==> src/rtl/sipo_pkg.sv <==
// Shared constants for the 16-bit serial-in, parallel-out frame assembler.
package sipo_pkg;
   localparam int WIDTH = 16;
   localparam int DEPTH = 8;
   localparam int CNT_W = 3;

   localparam logic [WIDTH-1:0] RST_WORD = 16'h0000;
   localparam logic [CNT_W-1:0] LAST_IDX = CNT_W'(DEPTH - 1);
endpackage : sipo_pkg

==> src/rtl/sipo_16bit_if.sv <==
// Word-stream input and parallel frame output bundle of the frame assembler.
//
// Handshake: the stream has no back-pressure. A word is accepted on every
// rising clock edge where en=1; sof is sampled only on such an edge and tags
// din as word 0 of a new frame. valid is a one-cycle strobe (no ready) that
// marks y0..y7 as freshly updated; y0..y7 hold until the next completed frame.
interface sipo_16bit_if;
   import sipo_pkg::*;

   logic [WIDTH-1:0] din;
   logic             en;
   logic             sof;
   logic [WIDTH-1:0] y0;
   logic [WIDTH-1:0] y1;
   logic [WIDTH-1:0] y2;
   logic [WIDTH-1:0] y3;
   logic [WIDTH-1:0] y4;
   logic [WIDTH-1:0] y5;
   logic [WIDTH-1:0] y6;
   logic [WIDTH-1:0] y7;
   logic             valid;
   logic             busy;
   logic [CNT_W-1:0] cnt;

   modport master (
      output din, en, sof,
      input  y0, y1, y2, y3, y4, y5, y6, y7, valid, busy, cnt
   );

   modport slave (
      input  din, en, sof,
      output y0, y1, y2, y3, y4, y5, y6, y7, valid, busy, cnt
   );
endinterface : sipo_16bit_if

==> src/rtl/sipo_16bit_stage.sv <==
// One word-wide enable register with asynchronous active-low reset; used both
// for the shift chain and for the parallel output bank.
module sipo_stage
   import sipo_pkg::*;
#(
   parameter int W = WIDTH
) (
   input  logic         clk_i,
   input  logic         rst_ni,
   input  logic         en_i,
   input  logic [W-1:0] d_i,
   output logic [W-1:0] q_o
);

   logic [W-1:0] word_q;

   // Load d_i when enabled, otherwise hold.
   always_ff @(posedge clk_i or negedge rst_ni) begin
      if (!rst_ni) begin
         word_q <= W'(RST_WORD);
      end else if (en_i) begin
         word_q <= d_i;
      end
   end

   assign q_o = word_q;

endmodule : sipo_stage

==> src/rtl/sipo_16bit.sv <==
// Serial-in, parallel-out frame assembler: collects eight accepted words into a
// frame and presents it on y0..y7 (y0 = first word) with a one-cycle valid.
module sipo_16bit
   import sipo_pkg::*;
(
   input  logic         clk,
   input  logic         rst,
   sipo_16bit_if.slave  bus
);

   logic [WIDTH-1:0] s_q [DEPTH];
   logic [WIDTH-1:0] s_d [DEPTH];
   logic [WIDTH-1:0] y_q [DEPTH];
   logic [WIDTH-1:0] y_d [DEPTH];

   logic [CNT_W-1:0] cnt_q, cnt_d;
   logic             valid_q, valid_d;
   logic             frame_done;

   // Eighth word of a frame: a plain accept while seven words are already held.
   // An sof on that edge restarts the frame instead of completing it.
   assign frame_done = bus.en && !bus.sof && (cnt_q == LAST_IDX);

   // The newest word enters at the top; y7 takes din directly because the
   // completing word never sits in the chain.
   assign s_d[DEPTH-1] = bus.din;
   assign y_d[DEPTH-1] = bus.din;

   genvar k;
   generate
      for (k = 0; k < DEPTH - 1; k++) begin : g_link
         assign s_d[k] = s_q[k+1];
         assign y_d[k] = s_q[k+1];
      end

      for (k = 0; k < DEPTH; k++) begin : g_bank
         sipo_stage #(.W(WIDTH)) u_shift (
            .clk_i  (clk),
            .rst_ni (rst),
            .en_i   (bus.en),
            .d_i    (s_d[k]),
            .q_o    (s_q[k])
         );

         sipo_stage #(.W(WIDTH)) u_out (
            .clk_i  (clk),
            .rst_ni (rst),
            .en_i   (frame_done),
            .d_i    (y_d[k]),
            .q_o    (y_q[k])
         );
      end
   endgenerate

   // Word counter: sof restarts at one, otherwise count up and wrap 7 -> 0.
   always_comb begin
      cnt_d   = cnt_q;
      valid_d = frame_done;
      if (bus.en) begin
         if (bus.sof) begin
            cnt_d = CNT_W'(1);
         end else begin
            cnt_d = cnt_q + CNT_W'(1);
         end
      end
   end

   // Counter and valid strobe registers.
   always_ff @(posedge clk or negedge rst) begin
      if (!rst) begin
         cnt_q   <= '0;
         valid_q <= 1'b0;
      end else begin
         cnt_q   <= cnt_d;
         valid_q <= valid_d;
      end
   end

   assign bus.cnt   = cnt_q;
   assign bus.busy  = (cnt_q != '0);
   assign bus.valid = valid_q;
   assign bus.y0    = y_q[0];
   assign bus.y1    = y_q[1];
   assign bus.y2    = y_q[2];
   assign bus.y3    = y_q[3];
   assign bus.y4    = y_q[4];
   assign bus.y5    = y_q[5];
   assign bus.y6    = y_q[6];
   assign bus.y7    = y_q[7];

endmodule : sipo_16bit

==> src/flat_wrapper.sv <==
// flat-port wrapper written by rule: the top's interface ports become plain ports
module sipo_16bit_flat import sipo_pkg::*;
  (clk, rst, bus_din, bus_en, bus_sof, bus_y0, bus_y1, bus_y2, bus_y3, bus_y4, bus_y5, bus_y6, bus_y7, bus_valid, bus_busy, bus_cnt);
  sipo_16bit_if bus_i ();
  input  logic clk;
  input  logic rst;
  input wire logic [$bits(bus_i.din)-1:0] bus_din;
  input wire logic [$bits(bus_i.en)-1:0] bus_en;
  input wire logic [$bits(bus_i.sof)-1:0] bus_sof;
  output wire logic [$bits(bus_i.y0)-1:0] bus_y0;
  output wire logic [$bits(bus_i.y1)-1:0] bus_y1;
  output wire logic [$bits(bus_i.y2)-1:0] bus_y2;
  output wire logic [$bits(bus_i.y3)-1:0] bus_y3;
  output wire logic [$bits(bus_i.y4)-1:0] bus_y4;
  output wire logic [$bits(bus_i.y5)-1:0] bus_y5;
  output wire logic [$bits(bus_i.y6)-1:0] bus_y6;
  output wire logic [$bits(bus_i.y7)-1:0] bus_y7;
  output wire logic [$bits(bus_i.valid)-1:0] bus_valid;
  output wire logic [$bits(bus_i.busy)-1:0] bus_busy;
  output wire logic [$bits(bus_i.cnt)-1:0] bus_cnt;
  assign bus_i.din = bus_din;
  assign bus_i.en = bus_en;
  assign bus_i.sof = bus_sof;
  assign bus_y0 = bus_i.y0;
  assign bus_y1 = bus_i.y1;
  assign bus_y2 = bus_i.y2;
  assign bus_y3 = bus_i.y3;
  assign bus_y4 = bus_i.y4;
  assign bus_y5 = bus_i.y5;
  assign bus_y6 = bus_i.y6;
  assign bus_y7 = bus_i.y7;
  assign bus_valid = bus_i.valid;
  assign bus_busy = bus_i.busy;
  assign bus_cnt = bus_i.cnt;
  sipo_16bit u_core (.clk(clk), .rst(rst), .bus(bus_i));
endmodule
==> config.mk <==
export PLATFORM = asap7
export DESIGN_NAME = sipo_16bit_flat
export DESIGN_NICKNAME = d
export VERILOG_FILES = /design/src/rtl/sipo_pkg.sv /design/src/rtl/sipo_16bit_if.sv /design/src/rtl/sipo_16bit_stage.sv /design/src/rtl/sipo_16bit.sv /design/src/flat_wrapper.sv
export SDC_FILE = /design/constraint.sdc
export NUM_CORES = 1
export LEC_CHECK = 0
export ABC_CLOCK_PERIOD_IN_PS = 249
export BUFFER_PORTS_ARGS = -buffer_cell BUFx2_ASAP7_75t_R
export CAP_MARGIN = 20
export CELL_PAD_IN_SITES_DETAIL_PLACEMENT = 0
export CELL_PAD_IN_SITES_GLOBAL_PLACEMENT = 1
export CORE_MARGIN = 1
export CORE_UTILIZATION = 48
export CORNER = TC
export DETAILED_ROUTE_END_ITERATION = 12
export PLACE_DENSITY_LB_ADDON = 0.1
export SLEW_MARGIN = 20
export SYNTH_ARGS = -nofsm -noshare
export SYNTH_HDL_FRONTEND = slang
export SYNTH_SLANG_ARGS = --single-unit
==> constraint.sdc <==
# times in ps, capacitances in fF
create_clock -name clk -period 249 [get_ports clk]
set_input_delay 37.35 -clock clk [delete_from_list [all_inputs] [get_ports clk]]
set_output_delay 37.35 -clock clk [all_outputs]
set_load 5 [all_outputs]
=== After elaboration in Yosys (flattened, before gate mapping) ===
Cells that the tools add are included.

* Add/subtract/negate cells: 1
* Eq/ne operators: 1
* Multiplexer cells: 1
* Reductions and logical operators: 4

{| class="wikitable"
|+ Operators by type and width
! kind !! number
|-
| 3-bit by 1-bit adder with 3-bit output, second input constant || 1
|-
| 3-bit == test, second input constant || 1
|-
| 3-bit 2-to-1 mux || 1
|-
| 3-bit nonzero test || 1
|-
| 1-bit logical AND || 2
|-
| 1-bit logical NOT || 1
|}

* Flip-flop bits (word level): 244
* Bits of input ports: 20
* Output and inout bits: 133
* Logic and storage cells: 24

=== Longest topological paths before layout ===
Gate-level depths: netlist (run 1).

* Depth after elaboration: 3
* Gate-level depth with buffers: 6
* Depth with buffers taken out: 3

=== Modules after synthesis ===
From an unflattened synthesis (run 1), not the netlist that was laid out.

* Cells, all modules: 1,041
* Area total of the unflattened synthesis: 154.927 um^2

{| class="wikitable"
|+ By module, submodules not included
! module !! instances !! cells each !! area an instance (um^2) !! seq. area each (um^2)
|-
| sipo_stage || 15 || 68 || 10.133 || 6.065
|-
| sipo_16bit || 1 || 21 || 2.931 || 1.516
|}

=== Worst setup path before layout (run 1) ===
Ideal clock, no wire load.

* Path kind: reg2reg
* Start point: reg u_core.cnt_q[2] (netlist: u_core.bus.cnt[2])
* End point: reg u_core.g_bank[0].u_out.word_q[0]
* Arrival: 217.0 ps
* Required time: 230.0 ps
* Slack: 13.0 ps
* Stages on the path, launching flop included: 6
* Path buffers: 2
* Clock period less this slack: 236.0 ps
* Path through: DFFASRHQNx1 INVx2 AND4x1 BUFx4f BUFx6f OA21x2

* Longest elaborated chain between the ends: 2

{| class="wikitable"
|+ RTL lines
! item !! RTL line !! text
|-
| from (decl) || sipo_16bit.sv:16 || <nowiki>logic [CNT_W-1:0] cnt_q, cnt_d;</nowiki>
|-
| from (signal assigned) || sipo_16bit.sv:74 || <nowiki>cnt_q <= cnt_d;</nowiki>
|-
| 3-bit == test || sipo_16bit.sv:22 || <nowiki>assign frame_done = bus.en && !bus.sof && (cnt_q == LAST_IDX);</nowiki>
|-
| 1-bit logical AND || sipo_16bit.sv:22 ||
|-
| to (signal assigned) || sipo_16bit_stage.sv:20 || <nowiki>word_q <= W'(RST_WORD);</nowiki>
|-
| to (signal assigned) || sipo_16bit_stage.sv:22 || <nowiki>word_q <= d_i;</nowiki>
|-
| to (decl) || sipo_16bit_stage.sv:15 || <nowiki>logic [W-1:0] word_q;</nowiki>
|}

No other way between the ends.
A chain may end at the register's enable or synchronous reset.

=== Worst setup path in the final report (run 1) ===
* Start point: reg u_core.cnt_q[2] (netlist: u_core.bus.cnt[2])
* End point: out bus_busy

* Longest elaborated chain between the ends: 1

{| class="wikitable"
|+ RTL lines
! item !! RTL line !! text
|-
| 3-bit nonzero test || sipo_16bit.sv:80 || <nowiki>assign bus.busy = (cnt_q != '0);</nowiki>
|-
| to (decl) || flat_wrapper.sv:19 || <nowiki>output wire logic [$bits(bus_i.busy)-1:0] bus_busy;</nowiki>
|}

No other way between the ends.

==> results of run 1 <==
[cell usage in the layout (no fill, tap or decap)]
cell         instances
AND4x2               1
BUFx3              103
BUFx10               7
AND3x1               1
BUFx2              110
AND4x1               1
BUFx6f              29
INVx1              232
BUFx4                4
NAND2x1             96
AO21x1              18
TIEHIx1            244
NOR2x1               1
DFFASRHQNx1        244
BUFx16f              1
OR2x6                1
BUFx24               1
AND2x2              16
OR2x2                1
BUFx8               34
INVx3                3
AOI21x1              1
INVx2               12
OR5x1              128
OA21x2             225
BUFx4f               3
OA211x2              1
BUFx12f             36
OR3x1                1
[through the flow]
| stage | instance area [µm²] | util (%) |
|---|---|---|
| after detailed placement | 184 | 55.4 |
| after global placement | 184 | 55.4 |
| final | 208 | 62.6 |
| after floorplan | 173 | - |
| after CTS | 197 | 59.4 |
| after global routing | 208 | 62.6 |
[worst max-delay path, delay by kind of cell (launching register included)]
family        cells  cell delay (ps)
buf+inv           3               54
flops             1               64
simple gates      1               24
[layer usage]
layer	up-vias	global-route usage, %	share of wire, %
M4	126	2.25	9.0
M1	4214	-	-
M5	0	2.17	3.1
M7	-	0	0
M3	660	21.3	51
M6	0	0	0
M2	6476	24.1	36
[power groups by stage]
stage,Combinational [µW],Sequential [µW],Clock [µW]
global route,2390,1800,1060
floorplan,1520,1780,0
finish,2300,1780,1010
global placement,1990,1800,0
detailed placement,1990,1800,0
CTS,2040,1770,1020
[final timing paths]
path                                                         startpoint                                            to  slack, ps  cells after the start
max                                       u_core.bus.cnt[2]$_DFFE_PN0P_                                      bus_busy        -32                      4
min                                                         bus_din[12]    u_core.g_bank[7].u_out.q_o[12]$_DFFE_PN0P_          5                      4
max reg2reg                               u_core.bus.cnt[0]$_DFFE_PN0P_     u_core.g_bank[7].u_out.q_o[6]$_DFFE_PN0P_        -29                      7
min reg2reg                u_core.g_bank[5].u_shift.q_o[13]$_DFFE_PN0P_  u_core.g_bank[4].u_shift.q_o[13]$_DFFE_PN0P_         64                      2
max in group asynchronous                                           rst    u_core.g_bank[1].u_out.q_o[10]$_DFFE_PN0P_         95                      7
min in group asynchronous                                           rst   u_core.g_bank[4].u_shift.q_o[3]$_DFFE_PN0P_         24                      6
[layout make-up]
type,count,area [µm²],area share [%]
inverters,247,11.1,5.32
clock buffers,53,8.08,3.88
tie cells,244,10.7,5.13
well taps,134,3.91,1.88
multi-input cells,492,50.2,24.2
repair buffers,275,31.5,15.2
flip-flops and latches,244,92.5,44.5
[logic make-up (layout without fill, tap and decap cells)]
| group | count (synthesis) | after routing | synth area share, % |
|---|---|---|---|
| AO/OA/AOI/OAI | 245 | 245 | 15.2 |
| buffers and inverters | 343 | 575 | 12.2 |
| flip-flops | 244 | 244 | 56.9 |
| other | 1 | 244 | 0.0269 |
| AND/OR/NAND/NOR | 246 | 247 | 15.6 |
[sequential cells by signal (all words and copies together), names as in the netlist]
| signal | flops |
|---|---|
| u_core.bus.cnt | 3 |
| u_core.g_bank.u_out.q_o | 128 |
| u_core.bus.valid | 1 |
| u_core.g_bank.u_shift.q_o | 112 |
[repair_timing]
action | in CTS | in global routing
resized for setup | 35 | 188
hold endpoints to repair | 277 | 11
setup buffers | 6 | 23
pin swaps | 3 | 61
hold buffers | 38 | 5
endpoints found under the setup margin | 41 | 221
cloned | 5 | 16
==> impl_metrics.yaml, run 1 <==
sta:
  slew_violations: 0
  finalSetupTns_ps: -2394
  final_hold_viol_count: 0
  min_period_ps: 281
  rsz0062_at_grt: "yes"
  slew_headroom_pct: 35.2
  fmax_ghz: 3.56
  whs_ps: 5.33
  worst_slack_ps: -31.7
  min_period_over_period_pct: 113
  finalSetupViolCount: 113
  worstMarginPinSlew_ps: 207
  clock-skew-final_ps: 7.80
floorplan:
  fp-row-count: 67
  die-area_um2: 416
  start_util_pct: 48.9
  die_w_um: 20.4
  die_y_um: 20.4
  io_pins: 153
  core_area_um2: 332
detailed_routing:
  ant_nets: 0
  wl_per_cell_um: 2.17
  m4_length_um: 330
  vias: 11500
  post-route-drc-count: 0
  first_pass_iters: 4
  viasPerCell: 6.79
  wl_m2_mm: 1.34
  routed_wl_mm: 3.67
  wl_m3_mm: 1.89
  first_iter_violations: 295
placed_design:
  routabilityCongestion: 0.555
  hpwl_mm: 2.29
  dp_cells: 1545
  port_buffers: 152
  pre_cts_ws_ps: 1.84
clock_network:
  clock_sinks: 244
  clk_path_buf_depth: 3
  cts_buffers: 29
  root_buffer: "BUFx4"
  cts.htree.levels: 1
  cts_tree: "done"
  clk_pin_slew_ps: 16
  clk_latency_ps: 101
critical_path:
  cp_slowest_cell: "DFFASRHQNx1"
  crit_chain: "BUFx6f > AND3x1 > INVx1 > BUFx3"
  critPathLaunchType: "flip-flop"
  critPathArrivalTime_ps: 243
  setup.worst_path.end_class: "output port"
  required_ps: 212
  cp_max_fo: 2
  slowest_delay_ps: 64
  critical_path_class: "reg2out"
synthesis:
  ys_warn_count: 1
  syn_area_um2: 163
  synth_most_common_cell: "INVx1"
  ys_types: 21
  synth.avg_cell_area_um2: 0.151
  ys_ff_latch: 244
  synth_top_cell_area_share_pct: 56.9
  synth_flop_cell: "DFFASRHQNx1"
  async_flop_share_pct: 100
  synth_seq_area_share_pct: 56.9
  yosys-top-cells-count: "INVx1, DFFASRHQNx1, OA21x2"
  yosys.area.top_type: "DFFASRHQNx1"
  syn_inst: 1079
  synthTopCellsByArea: "DFFASRHQNx1, OA21x2, OR5x1"
final_layout:
  final_layout_size_suffix_gt1_share_pct: 37.8
  area_delta_synth_final_pct: 27.9
  nets: 1553
  final_cells: 1689
  diodes: 0
  nFillCells: 1821
power:
  seq_power_share_pct: 35.0
  power_density_nw_per_um2: 24500
  p_sw_uw: 1840
  clockPowerShare_pct: 19.9
  power.total_uw: 5090
  cell_internal_pwr_uw: 3250
  switching_share_pct: 36.1
  power_frac_comb_pct: 45.1
  ir_drop_uv: 5180
  power_leakage_uw: 0.157
grt:
  grt_start_max_net_pins: 131
  grt_pass1_wl_mm: 5.46
  overflow: 0
  first_global_vias: 10100
  grt_util_all_layers_pct: 10.2
worst_hold_path:
  hp-class: "in2reg"
outcome:
  violations: "setup timing"
  outcome: "complete, but fails checks"
run:
  cap_violations: 0
No activity file was read; power rests on OpenSTA's default activity.
==> inputs of run 2 (changes only) <==
==> constraint.sdc (replaced) <==
# times in ps, capacitances in fF
create_clock -name clk -period 249 [get_ports clk]
set_input_delay 12.45 -clock clk [delete_from_list [all_inputs] [get_ports clk]]
set_output_delay 12.45 -clock clk [all_outputs]
set_load 5 [all_outputs]
==> run 2 against run 1 <==
Net effect:
- the flow still finishes with violations (setup timing)
- first-iteration DRC count fell by 2.0%
- hold slack better by 2.2 ps
- sequential share of layout area is 1.3 points higher
- clock-buffer cell count decreased by 3
- largest power group unchanged
==> impl_metrics.yaml, run 2 (synthesis gave the netlist of run 1 again) <==
critical_path:
  crit_buf_inv: 5
  cp_slowest_cell: "DFFASRHQNx1"
  crit_chain: "BUFx3 > BUFx6f > INVx4 > AND4x2 > BUFx6f > BUFx12f > OA21x2"
  critPathLaunchType: "flip-flop"
  setup.worst_path.end_class: "flip-flop"
  critPathArrivalTime_ps: 354
  cp_max_fo: 9
  slowest_delay_ps: 70
  required_ps: 328
  cpMostUsedCell: "BUFx6f"
  critPathTopFamily: "buffers and inverters"
  critical_path_class: "reg2reg"
placed_design:
  hpwl_mm: 2.33
  placed_area_um2: 183
  port_buffers: 152
  routabilityCongestion: 0.573
detailed_routing:
  vias: 11700
  post-route-drc-count: 0
  viasPerCell: 6.85
  routed_wl_mm: 3.70
  first_iter_violations: 289
  ant_nets: 0
  first_pass_iters: 3
  wl_per_cell_um: 2.16
outcome:
  violations: "setup timing"
  outcome: "complete, but fails checks"
grt:
  grt_util_all_layers_pct: 10.5
  overflow: 0
  first_global_vias: 10400
  grt_start_max_net_pins: 131
  grt_pass1_wl_mm: 5.58
final_layout:
  nets: 1576
  regArea_um2: 92.5
  layout_commonest_cell: "BUFx2"
  final_cell_mix: "BUFx2, DFFASRHQNx1, TIEHIx1"
  stdcell_area_um2: 202
  multi_input_area_um2: 50.3
  diodes: 0
  largest_reg_flops: 128
  final_layout_size_suffix_gt1_share_pct: 38.0
  nFillCells: 1857
  area_delta_synth_final_pct: 24.4
  final_util_pct: 60.9
worst_hold_path:
  hp-class: "in2reg"
power:
  power_density_nw_per_um2: 23600
  ir_drop_uv: 6320
  power_leakage_uw: 0.139
sta:
  final_hold_viol_count: 0
  worst_slack_ps: -25.6
  fmax_ghz: 3.64
  rsz0062_at_grt: "yes"
  finalSetupViolCount: 129
  clock-skew-final_ps: 7.51
  slew_violations: 0
  slew_headroom_pct: 31.6
  min_period_over_period_pct: 110
  min_period_ps: 275
  worstMarginPinSlew_ps: 219
floorplan:
  fp-row-count: 67
  die_w_um: 20.4
  io_pins: 153
  die_y_um: 20.4
  start_util_pct: 48.9
  die-area_um2: 416
  core_area_um2: 332
run:
  cap_violations: 0
clock_network:
  cts_buffers: 30
  clk_path_buf_depth: 3
  clk_pin_slew_ps: 15
  root_buffer: "BUFx4"
  clock_sinks: 244
  cts.htree.levels: 1
  clk_latency_ps: 101
  cts_tree: "done"
==> run 2: changes by cell type in the layout (fill, tap and decap cells not counted), moves of 3 or more <==
cell     change
BUFx12f     -22
BUFx10       -5
BUFx2      +140
INVx2       -11
BUFx6f       -8
BUFx4f       -3
INVx1       +10
BUFx3       -83
==> run 2: power by group <==
part,total (µW),switching [µW],internal [µW]
clock network,939,400,539
registers,1770,140,1630
logic,2070,1250,816
==> run 2: metal layers <==
metal,part of all wire (%),global-route usage [%],wire (µm)
M7,0,0,0
M6,0,0,0
M5,3.2,2.22,117
M4,9.3,2.53,345
M3,52,22.3,1910
M2,36,24.2,1320
==> run 2: layout make-up <==
class,instances,share of cell area (%)
Clock buffer,50,3.61
Inverter,247,5.41
Tap cell,134,1.93
Timing Repair Buffer,298,13.2
Tie cell,244,5.28
Multi-Input combinational cell,491,24.9
Sequential cell,244,45.7
==> run 2: final timing paths <==
kind	startpoint	endpoint	slack [ps]	depth (start not counted)
setup / recovery	u_core.bus.cnt[2]$_DFFE_PN0P_	u_core.g_bank[6].u_out.q_o[6]$_DFFE_PN0P_	-26	7
hold / removal	bus_sof	u_core.bus.cnt[2]$_DFFE_PN0P_	8	7
setup reg to reg	u_core.bus.cnt[2]$_DFFE_PN0P_	u_core.g_bank[6].u_out.q_o[6]$_DFFE_PN0P_	-26	7
hold reg to reg	u_core.g_bank[2].u_shift.q_o[13]$_DFFE_PN0P_	u_core.g_bank[1].u_shift.q_o[13]$_DFFE_PN0P_	64	2
max in group asynchronous	rst	u_core.g_bank[5].u_shift.q_o[1]$_DFFE_PN0P_	77	10
min in group asynchronous	rst	u_core.g_bank[7].u_out.q_o[0]$_DFFE_PN0P_	12	7
==> run 2: worst min-delay path, cell delays in order <==
cell and delay [ps]:
BUFx2 14, BUFx3 17, BUFx2 17, INVx1 8, BUFx2 20, AND4x1 16, AO21x1 18
==> run 2: through the flow <==
step	setup TNS [ps]	total power [µW]	hold WS [ps]	std cells	setup slack [ps]
after CTS	-1706	4780	1.67	1697	-21.8
after detailed placement	0	3770	22.2	1543	0.157
after global placement	0	3760	21.3	1543	2.03
after floorplan	0	3300	-8.71	1322	13.0
final	-2337	4780	7.52	1708	-25.6
after global routing	-3375	4930	3.12	1708	-32.6
==> run 2: what timing repair did <==
item,in CTS,in global routing
gates resized for setup,31,27
endpoints found under the setup margin,30,134
pin swaps,2,7
cloned,5,4
hold endpoints to repair,336,15
hold buffers,90,3
setup buffers,9,2
==> inputs of run 3 (changes only) <==
- CELL_PAD_IN_SITES_DETAIL_PLACEMENT: 0 -> 1
==> run 3 against run 2 <==
Net effect:
- the run still ends with setup timing unresolved
- power about the same
- clock-buffer cell count unchanged
- flip-flop and latch count unchanged
- sequential power about the same
- utilization increased by 0.11 points
- global-route usage increased by 0.74 points
- worst setup slack got worse by 6.0 ps
- sequential share of layout area decreased by 0.082 points
- hold slack improved by 0.087 ps
- critical path depth increased by 1
- via count increased by 1.6%
- maximum frequency decreased by 2.1%
- critical endpoint is now u_core.g_bank[5].u_out.q_o[10]$_DFFE_PN0P_
- largest cell class unchanged
- highest routed layer unchanged
==> impl_metrics.yaml, run 3 (synthesis gave the netlist of run 1 again) <==
outcome:
  outcome: "complete, but fails checks"
  violations: "setup timing"
power:
  p_sw_uw: 1810
  clockPowerShare_pct: 19.2
  ir_drop_uv: 4870
  power_leakage_uw: 0.141
  switching_share_pct: 37.9
  power_density_nw_per_um2: 23600
  cell_internal_pwr_uw: 2970
  power_frac_comb_pct: 43.6
  seq_power_share_pct: 37.2
critical_path:
  required_ps: 328
  crit_chain: "BUFx3 > BUFx6f > INVx4 > AND4x2 > BUFx6f > BUFx6f > BUFx12f > OA21x2"
  setup.worst_path.end_class: "flip-flop"
  worst-path-stages: 8
  startpoint: "u_core.bus.cnt[2]$_DFFE_PN0P_"
  critPathLaunchType: "flip-flop"
  slowest_delay_ps: 70
  reg2reg_depth: 8
  rr_startpoint: "u_core.bus.cnt[2]$_DFFE_PN0P_"
  critPathArrivalTime_ps: 360
  cpMostUsedCell: "BUFx6f"
  crit_buf_inv: 6
  critPathTopFamily: "buffers and inverters"
  r2r-end: "u_core.g_bank[5].u_out.q_o[10]$_DFFE_PN0P_"
  critPathCapture: "u_core.g_bank[5].u_out.q_o[10]$_DFFE_PN0P_"
  cp_slowest_cell: "DFFASRHQNx1"
  cp_max_fo: 8
  critical_path_class: "reg2reg"
  rrSetupSlack_ps: -32
sta:
  worst_slack_ps: -31.6
  worstMarginPinSlew_ps: 251
  slew_violations: 0
  final_hold_viol_count: 0
  min_period_over_period_pct: 113
  slew_headroom_pct: 21.6
  finalSetupViolCount: 130
  clock-skew-final_ps: 7.17
  rsz0062_at_grt: "yes"
  min_period_ps: 281
  fmax_ghz: 3.56
floorplan:
  die_y_um: 20.4
  io_pins: 153
  core_area_um2: 332
  start_util_pct: 48.9
  fp-row-count: 67
  die_w_um: 20.4
  die-area_um2: 416
detailed_routing:
  routed_wl_mm: 3.99
  ant_nets: 0
  first_pass_iters: 4
  wl_per_cell_um: 2.33
  first_iter_violations: 319
  post-route-drc-count: 0
  viasPerCell: 6.94
  vias: 11900
clock_network:
  clk_latency_ps: 101
  root_buffer: "BUFx4"
  cts.htree.levels: 1
  cts_tree: "done"
  cts_buffers: 29
  clock_sinks: 244
  clk_pin_slew_ps: 18
  clk_path_buf_depth: 3
final_layout:
  final_layout_size_suffix_gt1_share_pct: 38.0
  largest_reg_flops: 128
  area_delta_synth_final_pct: 24.7
  diodes: 0
  final_util_pct: 61.0
  nets: 1581
  final_cell_mix: "BUFx2, INVx1, DFFASRHQNx1, TIEHIx1, OA21x2"
  layout_commonest_cell: "BUFx2"
  final_cells: 1714
grt:
  grt_pass1_wl_mm: 6.00
  grt_start_max_net_pins: 131
  first_global_vias: 11100
  grt_util_all_layers_pct: 11.2
  overflow: 0
run:
  cap_violations: 0
placed_design:
  routabilityCongestion: 0.573
  port_buffers: 152
  dp_cells: 1543
  hpwl_mm: 2.44
worst_hold_path:
  hp-class: "in2async"
run 3: worst min-delay path, stage by stage:
cell    delay, ps
BUFx2          13
BUFx2          15
BUFx2          15
BUFx2          15
BUFx2          17
BUFx6f         14
BUFx2          38
run 3: worst min-delay path by stage:
stage,endpoint,slack [ps],cells past startpoint
3_3_place_gp,u_core.g_bank[7].u_out.q_o[1]$_DFFE_PN0P_,21,1
2_1_floorplan,u_core.bus.cnt[0]$_DFFE_PN0P_,-9,0
3_5_place_dp,u_core.g_bank[7].u_out.q_o[0]$_DFFE_PN0P_,24,1
6_report,u_core.g_bank[7].u_out.q_o[7]$_DFFE_PN0P_,8,7
5_1_grt,u_core.g_bank[7].u_out.q_o[7]$_DFFE_PN0P_,5,7
4_1_cts,u_core.g_bank[5].u_shift.q_o[10]$_DFFE_PN0P_,3,6
run 3: repair_timing:
item / CTS / global route
resized for setup: 19 / 43
hold buffers: 91 / 2
setup buffers: 9 / 6
pin swaps: 4 / 3
hold endpoints to repair: 322 / 12
cloned: 4 / 9
setup endpoints to repair: 19 / 133
run 3: layout make-up:
type	count	area, µm²
inverters	247	10.9
tie cells	244	10.7
repair buffers	304	27.5
well taps	134	3.91
flip-flops and latches	244	92.5
multi-input cells	491	50.2
clock buffers	50	7.06
fillers	2448	129
run 3: power groups by stage:
stage / clock network [µW] / logic (µW) / registers [µW]
after floorplan: 0 / 1520 / 1780
after global placement: 0 / 1970 / 1800
after detailed placement: 0 / 1980 / 1800
after CTS: 924 / 2060 / 1780
after global routing: 963 / 2170 / 1800
final: 920 / 2080 / 1780
run 3: metrics by stage:
step | area (µm²) | hold WS, ps | TNS [ps] | setup WS [ps] | total power (µW)
after floorplan | 173 | -8.71 | 0 | 13.0 | 3300
after global placement | 183 | 21.3 | 0 | 2.03 | 3760
after detailed placement | 183 | 23.7 | -8.51 | -1.52 | 3780
after CTS | 199 | 3.21 | -1495 | -23.8 | 4760
after global routing | 203 | 4.60 | -3657 | -38.1 | 4930
final | 203 | 7.61 | -2828 | -31.6 | 4780
run 3: layer usage:
layer | GRT usage, % | up-vias | routed length, µm
M4 | 2.11 | 139 | 344
M1 | - | 4266 | -
M3 | 24.7 | 742 | 2120
M7 | 0 | - | 0
M5 | 2.51 | 0 | 129
M6 | 0 | 0 | 0
M2 | 25.4 | 6749 | 1410
